==> config.mk <==
export PLATFORM = asap7
export DESIGN_NAME = id_ex_hazard_reg
export DESIGN_NICKNAME = d
export VERILOG_FILES = /design/src/rtl/id_ex_hazard_reg.sv
export SDC_FILE = /design/constraint.sdc
export NUM_CORES = 1
export LEC_CHECK = 0
export BUFFER_PORTS_ARGS = -buffer_cell BUFx2_ASAP7_75t_R
export CORE_UTILIZATION = 46
export CORNER = BC
export CTS_BUF_LIST = BUFx4_ASAP7_75t_R BUFx8_ASAP7_75t_R BUFx16f_ASAP7_75t_R
export DETAILED_ROUTE_END_ITERATION = 8
export PLACE_DENSITY_LB_ADDON = 0.08
export SYNTH_ARGS = -nofsm -noshare
export SYNTH_HDL_FRONTEND = slang
export SYNTH_SLANG_ARGS = --single-unit
==> constraint.sdc <==
# times in ps, capacitances in fF
create_clock -name clk -period 220 [get_ports clk]
set_input_delay 11 -clock clk [delete_from_list [all_inputs] [get_ports clk]]
set_output_delay 11 -clock clk [all_outputs]
set_load 1 [all_outputs]
==> src/rtl/id_ex_hazard_reg.sv <==
// ID/EX pipeline register with load-use hazard detection and EX flush.
// Captures operands, immediate, PC, register numbers and packed control at
// the end of ID. A load in EX whose rd is read by the ID instruction stalls
// PC and IF/ID for one cycle and inserts a bubble into EX; a taken
// branch/jump resolved in EX flushes IF/ID and bubbles EX, overriding any
// stall.
// Optional feature: define PERF_CNT_EN to add stall_cnt/flush_cnt counters.
// Handshake: id_valid qualifies the ID slot; pc_write/ifid_write low means
// "upstream hold", ifid_flush high means "upstream discard". There is no
// backpressure from EX.
module id_ex_hazard_reg #(
   parameter int XLEN   = 32,
   parameter int CTRL_W = 10
) (
   input  logic              clk,
   input  logic              rst,
   input  logic              id_valid,
   input  logic [XLEN-1:0]   id_pc,
   input  logic [XLEN-1:0]   id_rs1Data,
   input  logic [XLEN-1:0]   id_rs2Data,
   input  logic [XLEN-1:0]   id_imm,
   input  logic [4:0]        id_rs1Addr,
   input  logic [4:0]        id_rs2Addr,
   input  logic [4:0]        id_rdAddr,
   input  logic              id_useRs1,
   input  logic              id_useRs2,
   input  logic [CTRL_W-1:0] id_ctrl,
   input  logic              ex_flush,
   output logic              pc_write,
   output logic              ifid_write,
   output logic              ifid_flush,
   output logic              ex_valid,
   output logic [XLEN-1:0]   ex_pc,
   output logic [XLEN-1:0]   ex_rs1Data,
   output logic [XLEN-1:0]   ex_rs2Data,
   output logic [XLEN-1:0]   ex_imm,
   output logic [4:0]        ex_rs1Addr,
   output logic [4:0]        ex_rs2Addr,
   output logic [4:0]        ex_rdAddr,
   output logic [CTRL_W-1:0] ex_ctrl
`ifdef PERF_CNT_EN
   ,
   output logic [31:0]       stall_cnt,
   output logic [31:0]       flush_cnt
`endif
);

   // Bit 1 of the packed control word is MemRead.
   localparam int MEMREAD_BIT = 1;

   logic rs1_match;
   logic rs2_match;
   logic hz;

   // Load-use detection against the instruction currently held in EX.
   always_comb begin
      rs1_match  = id_useRs1 & (id_rs1Addr == ex_rdAddr);
      rs2_match  = id_useRs2 & (id_rs2Addr == ex_rdAddr);
      hz         = ex_valid & ex_ctrl[MEMREAD_BIT] & (ex_rdAddr != 5'd0) &
                   id_valid & (rs1_match | rs2_match);
      // A flush discards the ID instruction, so it never needs to be held.
      pc_write   = ~hz | ex_flush;
      ifid_write = ~hz | ex_flush;
      ifid_flush = ex_flush;
   end

   // Pipeline register: reset, flush and hazard all produce a fully zeroed bubble.
   always_ff @(posedge clk) begin
      if (rst || ex_flush || hz) begin
         ex_valid   <= 1'b0;
         ex_pc      <= '0;
         ex_rs1Data <= '0;
         ex_rs2Data <= '0;
         ex_imm     <= '0;
         ex_rs1Addr <= '0;
         ex_rs2Addr <= '0;
         ex_rdAddr  <= '0;
         ex_ctrl    <= '0;
      end else begin
         ex_valid   <= id_valid;
         ex_pc      <= id_pc;
         ex_rs1Data <= id_rs1Data;
         ex_rs2Data <= id_rs2Data;
         ex_imm     <= id_imm;
         ex_rs1Addr <= id_rs1Addr;
         ex_rs2Addr <= id_rs2Addr;
         ex_rdAddr  <= id_rdAddr;
         // An invalid slot must never carry side-effecting control into EX.
         ex_ctrl    <= id_valid ? id_ctrl : '0;
      end
   end

`ifdef PERF_CNT_EN
   logic [31:0] stall_cnt_r;
   logic [31:0] flush_cnt_r;

   // Event counters; a stall masked by a flush is counted only as a flush.
   always_ff @(posedge clk) begin
      if (rst) begin
         stall_cnt_r <= 32'd0;
         flush_cnt_r <= 32'd0;
      end else begin
         if (hz && !ex_flush) stall_cnt_r <= stall_cnt_r + 32'd1;
         if (ex_flush)        flush_cnt_r <= flush_cnt_r + 32'd1;
      end
   end

   assign stall_cnt = stall_cnt_r;
   assign flush_cnt = flush_cnt_r;
`endif

endmodule

==> impl_metrics.toml, run 1 <==
[routing]
via_per_inst = 5.699
wl_per_cell_um = 1.911
via_count = 7619
dr.pass1.iters = 4
totalWireLength_mm = 2.555
drt_iter0_markers = 216
ant_nets = 0
drc = 0

[logic_synthesis]
yosys_warnings = 1
synth_top_cell_area_share = 0.6258
synthTopCellsByArea = "DFFHQNx1, AND3x1, INVx1"
synth_largest_area_cell = "DFFHQNx1"
synth_cell_types = 20
synth_most_common_cell = "INVx1"
synth_cells = 521
synth_top_cells_by_count = "INVx1, DFFHQNx1, AND3x1, BUFx2, AND3x2"
syn_nets = 680
ys_seq_area_frac = 0.6258
synth_ff_type = "DFFHQNx1"
synth_area_um2 = 71.76
ys_async_sr_fraction = 0
synth_seq_cells = 154
syn-mean-instance-area_um2 = 0.1377

[global_route]
grt_pass1_vias = 6264
grt_max_degree = 70
overflow = 0
grt_use_total = 0.1104
grt_pass1_wl_mm = 2.901

[floorplan]
dieArea_um2 = 210.0
ios = 316
die_y_um = 14.49
num_rows = 45
core_um2 = 150.9
die_x_um = 14.49
start_util = 0.4756

[finish]
final_nets = 1396
diodes = 0
num-fill-cells = 546
syn_to_final_growth_pct = 83.62
final-seq-area_um2 = 44.96
multi_input_area_um2 = 16.48
drive_above_1_share = 0.6335
fin_area_um2 = 131.8

[power_and_ir_drop]
peakVddDrop_mv = 9.691
p_comb_frac = 0.136
leakage_uw = 0.08237
power_uw = 2813
switching_power_uw = 605.9
intPower_uw = 2207
switching_share = 0.2154
clkPwrFrac = 0.468
power_frac_seq = 0.396
power.density_nw_per_um2 = 21350

[sta]
skew_ps = 4.535
layout_setup_ws_ps = -34.73
layout_min_cycle_time_ps = 254.7
timing.slew.headroom = 0.7541
period_share = 1.158
fin_hold_ws_ps = -32.41
hold_viol_final = 129
grt_setup_unrepaired = "yes"
fmax_mhz = 3926
tightest_slew_ps = 78.68
finalSetupViolCount = 2
slew_viol_final = 0

[worst_setup_path]
critPathRequiredTime_ps = 209
crit_path_start_kind = "register"
crit_path_max_fanout = 4
worstSetupEndpointType = "output port"
worst-setup-path-type = "register to output port"
arrival_ps = 244

[clock_network]
cts-htree-levels = 4
clock-sinks = 154
clk_latency_ps = 76
clkTransAtPathRegs_ps = 10
clockBufferDepth = 2
cts_tree = "built"
cts_made_buffers = 17
cts_root_buf = "BUFx4"

[run]
cap_violations = 0

[placed_design]
place_hpwl_mm = 1.361
placed_cell_area_um2 = 94.81
io_buffers = 315
gp_congestion = 0.5820

[status]
status = "finished, violations left"
violations = "negative hold slack, negative setup slack"

[hold_path]
hp-class = "input port to register"
[sequential cells by signal, summed over array words and instances (netlist names), 5 cells and up]
name / flops
ex_ctrl: 10
ex_imm: 32
ex_pc: 32
ex_rdAddr: 5
ex_rs1Addr: 5
ex_rs1Data: 32
ex_rs2Addr: 5
ex_rs2Data: 32
[kinds of logic after synthesis]
family | share of synthesized area
XOR/XNOR | 0.01686
AND/OR/NAND/NOR | 0.2064
buffers and inverters | 0.1457
flip-flops | 0.6258
AO/OA/AOI/OAI | 0.005282
[worst paths after layout]
kind | from | endpoint | slack [ps] | cells after the start
setup / recovery | ex_rdAddr[2] | ifid_write | -35 | 6
hold / removal | id_imm[21] | ex_imm[21] | -32 | 4
setup reg to reg | ex_rdAddr[2] | ex_rs1Data[16] | 1 | 7
hold reg to reg | ex_valid | ex_rs1Addr[3] | 109 | 5
[power by group through the flow]
stage	combinational (µW)	clock, µW	sequential [µW]
after global routing	396	1360	1110
final	382	1320	1110
after detailed placement	210	0	1140
after CTS	283	1320	1110
after global placement	208	0	1140
after floorplan	91.0	0	1140
[metrics by stage]
stage               std cells  TNS (ps)  hold WS (ps)    util  worst slack (ps)
floorplan                 521         0         10.46       -             12.19
global placement          897         0         22.20  0.6283             12.61
detailed placement        897         0         22.33  0.6283             11.03
CTS                      1113    -72.38        -57.77  0.7645            -36.20
global route             1337    -86.39        -35.61  0.8732            -41.33
finish                   1337    -69.18        -32.41  0.8732            -34.73
[layout by cell type (no fill, tap or decap)]
cell        n
OR4x1       3
INVx1     156
BUFx2     723
BUFx16f    18
BUFx3       4
AND3x1    127
BUFx8       2
AND3x2     17
AND5x1      1
INVx2       3
BUFx6f      5
BUFx10      1
NOR2x2      1
OR2x2       1
AND4x1     10
INVx3       4
OR3x1       2
DFFHQNx1  150
NOR2x1      1
OAI21x1     1
XNOR2x2     1
AND2x2      1
XNOR2x1     6
BUFx4       3
AO222x2     1
DFFHQNx2    4
AO21x2      1
[area by class of cell]
type / count / area share
clock buffers: 23 / 0.04879
clock inverters: 6 / 0.003098
inverters: 157 / 0.05222
multi-input cells: 174 / 0.1250
flip-flops and latches: 154 / 0.3412
well taps: 90 / 0.01992
repair buffers: 733 / 0.4097
[layer usage]
metal,GRT usage,routed length [µm],up-vias
M1,-,-,2981
M2,0.1988,735,3755
M3,0.2106,1285,685
M4,0.06828,341,198
M5,0.06935,192,0
M6,0,0,0
M7,0,0,-
[critical path: stages, from the launching register on]
cell	delay (ps)
DFFHQNx2	50
AND2x2	19
OR4x1	26
OR3x1	22
AO21x2	18
OR2x2	18
BUFx3	14
[what timing repair did]
item,CTS,global route
pin swaps,5,1
hold endpoints to repair,154,154
setup buffers,1,0
resized for setup,5,2
hold buffers,186,224
endpoints found under the setup margin,2,6
(Power assumes the default switching activity.)
==> inputs of run 2 (changes only) <==
==> config.mk (replaced) <==
export PLATFORM = asap7
export DESIGN_NAME = id_ex_hazard_reg
export DESIGN_NICKNAME = d
export VERILOG_FILES = /design/src/rtl/id_ex_hazard_reg.sv
export SDC_FILE = /design/constraint.sdc
export NUM_CORES = 1
export LEC_CHECK = 0
export CORE_UTILIZATION = 60
export CORNER = BC
export CTS_BUF_LIST = BUFx4_ASAP7_75t_R BUFx8_ASAP7_75t_R BUFx16f_ASAP7_75t_R
export DETAILED_ROUTE_END_ITERATION = 8
export DONT_BUFFER_PORTS = 1
export PLACE_DENSITY = 0.84
export SYNTH_ARGS = -nofsm -noshare
export SYNTH_HDL_FRONTEND = slang
export SYNTH_SLANG_ARGS = --single-unit
==> run 2 against run 1 <==
  * The flow still finishes with violations (negative hold slack, negative setup slack)
  * Via count down 24%
  * Setup slack worse by 5.1 ps
  * Cell count down 34%
  * Routed wire length down 17%
  * Clock power up 5%
  * Power down 3.4%
  * Global-route usage up 0.97 points
  * Maximum frequency down 2.0%
  * Worst hold slack worse by 24 ps
  * Combinational power down 42%
  * Non-clock buffer count down 452
  * Critical path depth unchanged
==> impl_metrics.toml, run 2 (synthesis results as in run 1) <==
[power_and_ir_drop]
switching_power_uw = 578.7
power.density_nw_per_um2 = 27380
p_comb_frac = 0.081
power_frac_seq = 0.410
clkPwrFrac = 0.509
intPower_uw = 2137
switching_share = 0.2130
leakage_uw = 0.06148
peakVddDrop_mv = 17.23

[global_route]
grt_pass1_wl_mm = 2.481
grt_pass1_vias = 4858
grt_max_degree = 155
grt_use_total = 0.1201
overflow = 0

[placed_design]
preCtsSetupSlack_ps = 15.03
gp_congestion = 0.5753
place_inst = 571
place_hpwl_mm = 1.141
io_buffers = 0

[worst_setup_path]
crit_path_max_fanout = 3
arrival_ps = 249
critPathRequiredTime_ps = 209
crit_path_start_kind = "register"
worst-setup-path-type = "register to output port"
r2r_end = "ex_pc[13]"
regToRegSetupSlack_ps = 1
rr_startpoint = "ex_rdAddr[4]"
worstSetupEndpointType = "output port"
reg2reg_depth = 7

[finish]
final_nets = 944
postLayoutCoreUtil = 0.8421
layout_common_cells = "BUFx2, INVx1, DFFHQNx1"
diodes = 0
final_common_cell = "BUFx2"
syn_to_final_growth_pct = 38.24
drive_above_1_share = 0.4261
fin_cells = 878

[clock_network]
cts_tree = "built"
cts-htree-levels = 4
cts_made_buffers = 17
clk_latency_ps = 77
clockBufferDepth = 2
clock-sinks = 154
clkTransAtPathRegs_ps = 11
cts_root_buf = "BUFx4"

[sta]
layout_min_cycle_time_ps = 259.8
slew_viol_final = 0
skew_ps = 5.660
timing.slew.headroom = 0.3619
grt_setup_unrepaired = "yes"
hold_viol_final = 154
finalSetupViolCount = 2
fmax_mhz = 3849
layout_setup_ws_ps = -39.80
period_share = 1.181
fin_hold_ws_ps = -56.90
tightest_slew_ps = 204.2

[floorplan]
dieArea_um2 = 167.3
die_y_um = 12.94
ios = 316
core_um2 = 117.8
die_x_um = 12.94
start_util = 0.6092
num_rows = 40

[routing]
via_per_inst = 6.599
wl_m4_um = 364
drt-m2-wl_um = 568
dr.pass1.iters = 4
totalWireLength_mm = 2.130
ant_nets = 0
drt_iter0_markers = 135
drc = 0
via_count = 5794
wl_per_cell_um = 2.426
route.m3.wl_mm = 1.036

[run]
cap_violations = 0

[hold_path]
worstHoldStart = "id_imm[23]"
hp-class = "input port to register"
whs_path_depth = 2
hold_end = "ex_imm[23]"

[status]
status = "finished, violations left"
violations = "negative hold slack, negative setup slack"
run 2: timing repair:
action / CTS / global route
endpoints found under the setup margin: 2 / 29
endpoints found under the hold margin: 154 / 154
gates resized for setup: 3 / 2
setup buffers: 4 / 0
cloned: 1 / 0
hold buffers: 122 / 148
pin swaps: 7 / 7
run 2: worst max-delay path: stages, from the launching register on:
cell and delay, ps:
DFFHQNx2 51, XNOR2x1 20, OR4x1 28, OR3x1 21, AO21x2 20, BUFx6f 13
OR2x2 18
run 2: area by class of cell:
cell class                 count  area (µm²)
multi-input combinational    174       16.48
clock buffer                  24       6.751
inverter                     157       6.882
timing repair buffer         281       21.21
sequential                   154       44.95
clock inverter                 8      0.5978
fill                         321       18.60
tap                           80       2.333
run 2: how the worst max path moves through the flow:
stage,startpoint,to,slack [ps],depth (start not counted)
after floorplan,ex_rdAddr[2],pc_write,12,8
after global placement,ex_rdAddr[4],ex_ctrl[3],20,6
after detailed placement,ex_rdAddr[0],ex_imm[30],15,6
after CTS,ex_rdAddr[0],ifid_write,-36,6
after global routing,ex_rdAddr[2],pc_write,-45,6
final,ex_rdAddr[4],ifid_write,-40,6
run 2: power by group through the flow:
stage	registers [µW]	clock network [µW]	logic, µW
final	1110	1380	220
after detailed placement	1140	0	98.4
after floorplan	1140	0	91.0
after global routing	1120	1420	229
after CTS	1110	1380	150
after global placement	1140	0	97.1
run 2: through the flow:
| stage | power [µW] | instance area [µm²] | TNS [ps] |
|---|---|---|---|
| after global placement | 1238 | 71.65 | 0 |
| after CTS | 2643 | 88.35 | -71.61 |
| after global routing | 2762 | 99.20 | -100.9 |
| after detailed placement | 1240 | 71.65 | 0 |
| final | 2716 | 99.20 | -79.58 |
| after floorplan | 1230 | 71.76 | 0 |
run 2: per-layer routing:
| metal | track usage | up-vias |
|---|---|---|
| M5 | 0.06525 | 4 |
| M4 | 0.08136 | 188 |
| M7 | 0 | - |
| M3 | 0.2351 | 667 |
| M2 | 0.2148 | 2853 |
| M1 | - | 2082 |
| M6 | 0 | 0 |
==> inputs of run 3 (changes only) <==
--- a/config.mk
+++ b/config.mk
@@ -5,12 +5,14 @@
 export SDC_FILE = /design/constraint.sdc
 export NUM_CORES = 1
 export LEC_CHECK = 0
-export CORE_UTILIZATION = 60
+export CELL_PAD_IN_SITES_DETAIL_PLACEMENT = 0
+export CELL_PAD_IN_SITES_GLOBAL_PLACEMENT = 1
+export CORE_UTILIZATION = 46
 export CORNER = BC
 export CTS_BUF_LIST = BUFx4_ASAP7_75t_R BUFx8_ASAP7_75t_R BUFx16f_ASAP7_75t_R
 export DETAILED_ROUTE_END_ITERATION = 8
 export DONT_BUFFER_PORTS = 1
-export PLACE_DENSITY = 0.84
+export PLACE_DENSITY = 0.86
 export SYNTH_ARGS = -nofsm -noshare
 export SYNTH_HDL_FRONTEND = slang
 export SYNTH_SLANG_ARGS = --single-unit
==> run 3 against run 2 <==
  * The run still ends with negative hold slack, negative setup slack unresolved
  * Largest cell class unchanged
  * Cell count increased by 3.9%
  * Sequential cell count unchanged
  * Power increased by 3.1%
  * Non-clock buffer count increased by 24
  * Clock-buffer cell count increased by 3
  * Global-route usage decreased by 2.6 points
  * Via count about the same
  * Core utilization decreased by 15 points
==> impl_metrics.toml, run 3 (synthesis results as in run 1) <==
[finish]
diodes = 0
postLayoutCoreUtil = 0.6903
final_common_cell = "BUFx2"
fin_area_um2 = 104.2
syn_to_final_growth_pct = 45.16
final_nets = 968
layout_common_cells = "BUFx2, INVx1, DFFHQNx1"
fin_cells = 912
num-fill-cells = 538
drive_above_1_share = 0.4440

[sta]
fin_hold_ws_ps = -57.70
layout_setup_ws_ps = -36.35
finalSetupViolCount = 37
period_share = 1.165
hold_viol_final = 154
timing.slew.headroom = 0.7279
grt_setup_unrepaired = "yes"
skew_ps = 5.697
fmax_mhz = 3901
slew_viol_final = 0
layout_min_cycle_time_ps = 256.4
fin_setup_tns_ps = -110.0
tightest_slew_ps = 87.06

[global_route]
overflow = 0
grt_pass1_wl_mm = 2.465
grt_pass1_vias = 4844
grt_max_degree = 72
grt_use_total = 0.09459

[worst_setup_path]
worstSetupEndpointType = "output port"
crit_path_max_fanout = 4
arrival_ps = 245
worst-setup-path-type = "register to output port"
crit_path_start_kind = "register"
critPathRequiredTime_ps = 209

[floorplan]
die_y_um = 14.49
core_um2 = 150.9
die_x_um = 14.49
num_rows = 45
start_util = 0.4756
ios = 316
dieArea_um2 = 210.0

[routing]
ant_nets = 0
route.m3.wl_um = 950
drt_iter0_markers = 187
via_per_inst = 6.359
wl_per_cell_um = 2.287
dr.pass1.iters = 4
routed.top_layer = "M5"
wl_m4_um = 324
via_count = 5799
totalWireLength_mm = 2.086
drt-m2-wl_um = 631
drc = 0

[run]
cap_violations = 0

[clock_network]
cts_made_buffers = 17
clk_latency_ps = 77
clock-sinks = 154
cts_tree = "built"
cts_root_buf = "BUFx4"
cts-htree-levels = 4
clkTransAtPathRegs_ps = 12
clockBufferDepth = 2

[placed_design]
placed_cell_area_um2 = 71.88
preCtsSetupSlack_ps = 13.17
place_inst = 583
gp_congestion = 0.5837
io_buffers = 0
place_hpwl_mm = 1.184

[status]
violations = "negative hold slack, negative setup slack"
status = "finished, violations left"

[power_and_ir_drop]
power.density_nw_per_um2 = 26880
leakage_uw = 0.07069
peakVddDrop_mv = 10.74

[hold_path]
hp-class = "input port to register"
[run 3: final timing paths]
kind,startpoint,to,slack [ps],depth (start not counted)
max,ex_rdAddr[2],pc_write,-36,6
max reg2reg,ex_rdAddr[2],ex_rs1Data[15],-3,9
min,id_rs1Data[31],ex_rs1Data[31],-58,2
min reg2reg,ex_valid,ex_rs2Data[14],106,5
[run 3: worst max-delay path: stages (launching register included)]
cell and delay [ps]:
DFFHQNx2 50, AND2x2 19, OR4x1 26, OR3x1 20
AO21x2 20, BUFx6f 13, OR2x6 19
[run 3: per-layer routing]
layer,vias up,global-route usage
M3,632,0.1644
M5,0,0.06719
M1,2132,-
M6,0,0
M7,-,0
M4,195,0.06978
M2,2840,0.1723
[run 3: final cells by class]
type | instances | area [µm²] | area share
well taps | 90 | 2.624 | 0.02519
multi-input cells | 174 | 16.56 | 0.1590
flip-flops and latches | 154 | 44.96 | 0.4316
clock buffers | 27 | 7.494 | 0.07194
clock inverters | 5 | 0.3937 | 0.003779
repair buffers | 305 | 25.25 | 0.2424
inverters | 157 | 6.882 | 0.06606
[run 3: report_power, final]
part / switching, µW / internal (µW) / leakage, µW
combinational: 88.3 / 131 / 0.0377
clock: 473 / 994 / 0.00774
sequential: 15.5 / 1100 / 0.0252
[run 3: timing repair]
| action | in CTS | in global routing |
|---|---|---|
| endpoints found under the setup margin | 2 | 117 |
| resized for setup | 7 | 34 |
| hold endpoints to repair | 154 | 154 |
| hold buffers | 125 | 153 |
| cloned | 1 | 10 |
| setup buffers | 3 | 5 |
| pin swaps | 8 | 19 |
[run 3: per-stage QoR]
step / power [µW] / hold WS, ps
after floorplan: 1230 / 10.46
after global placement: 1239 / 10.57
after detailed placement: 1241 / 10.68
after CTS: 2745 / -69.75
after global routing: 2852 / -61.05
final: 2800 / -57.70
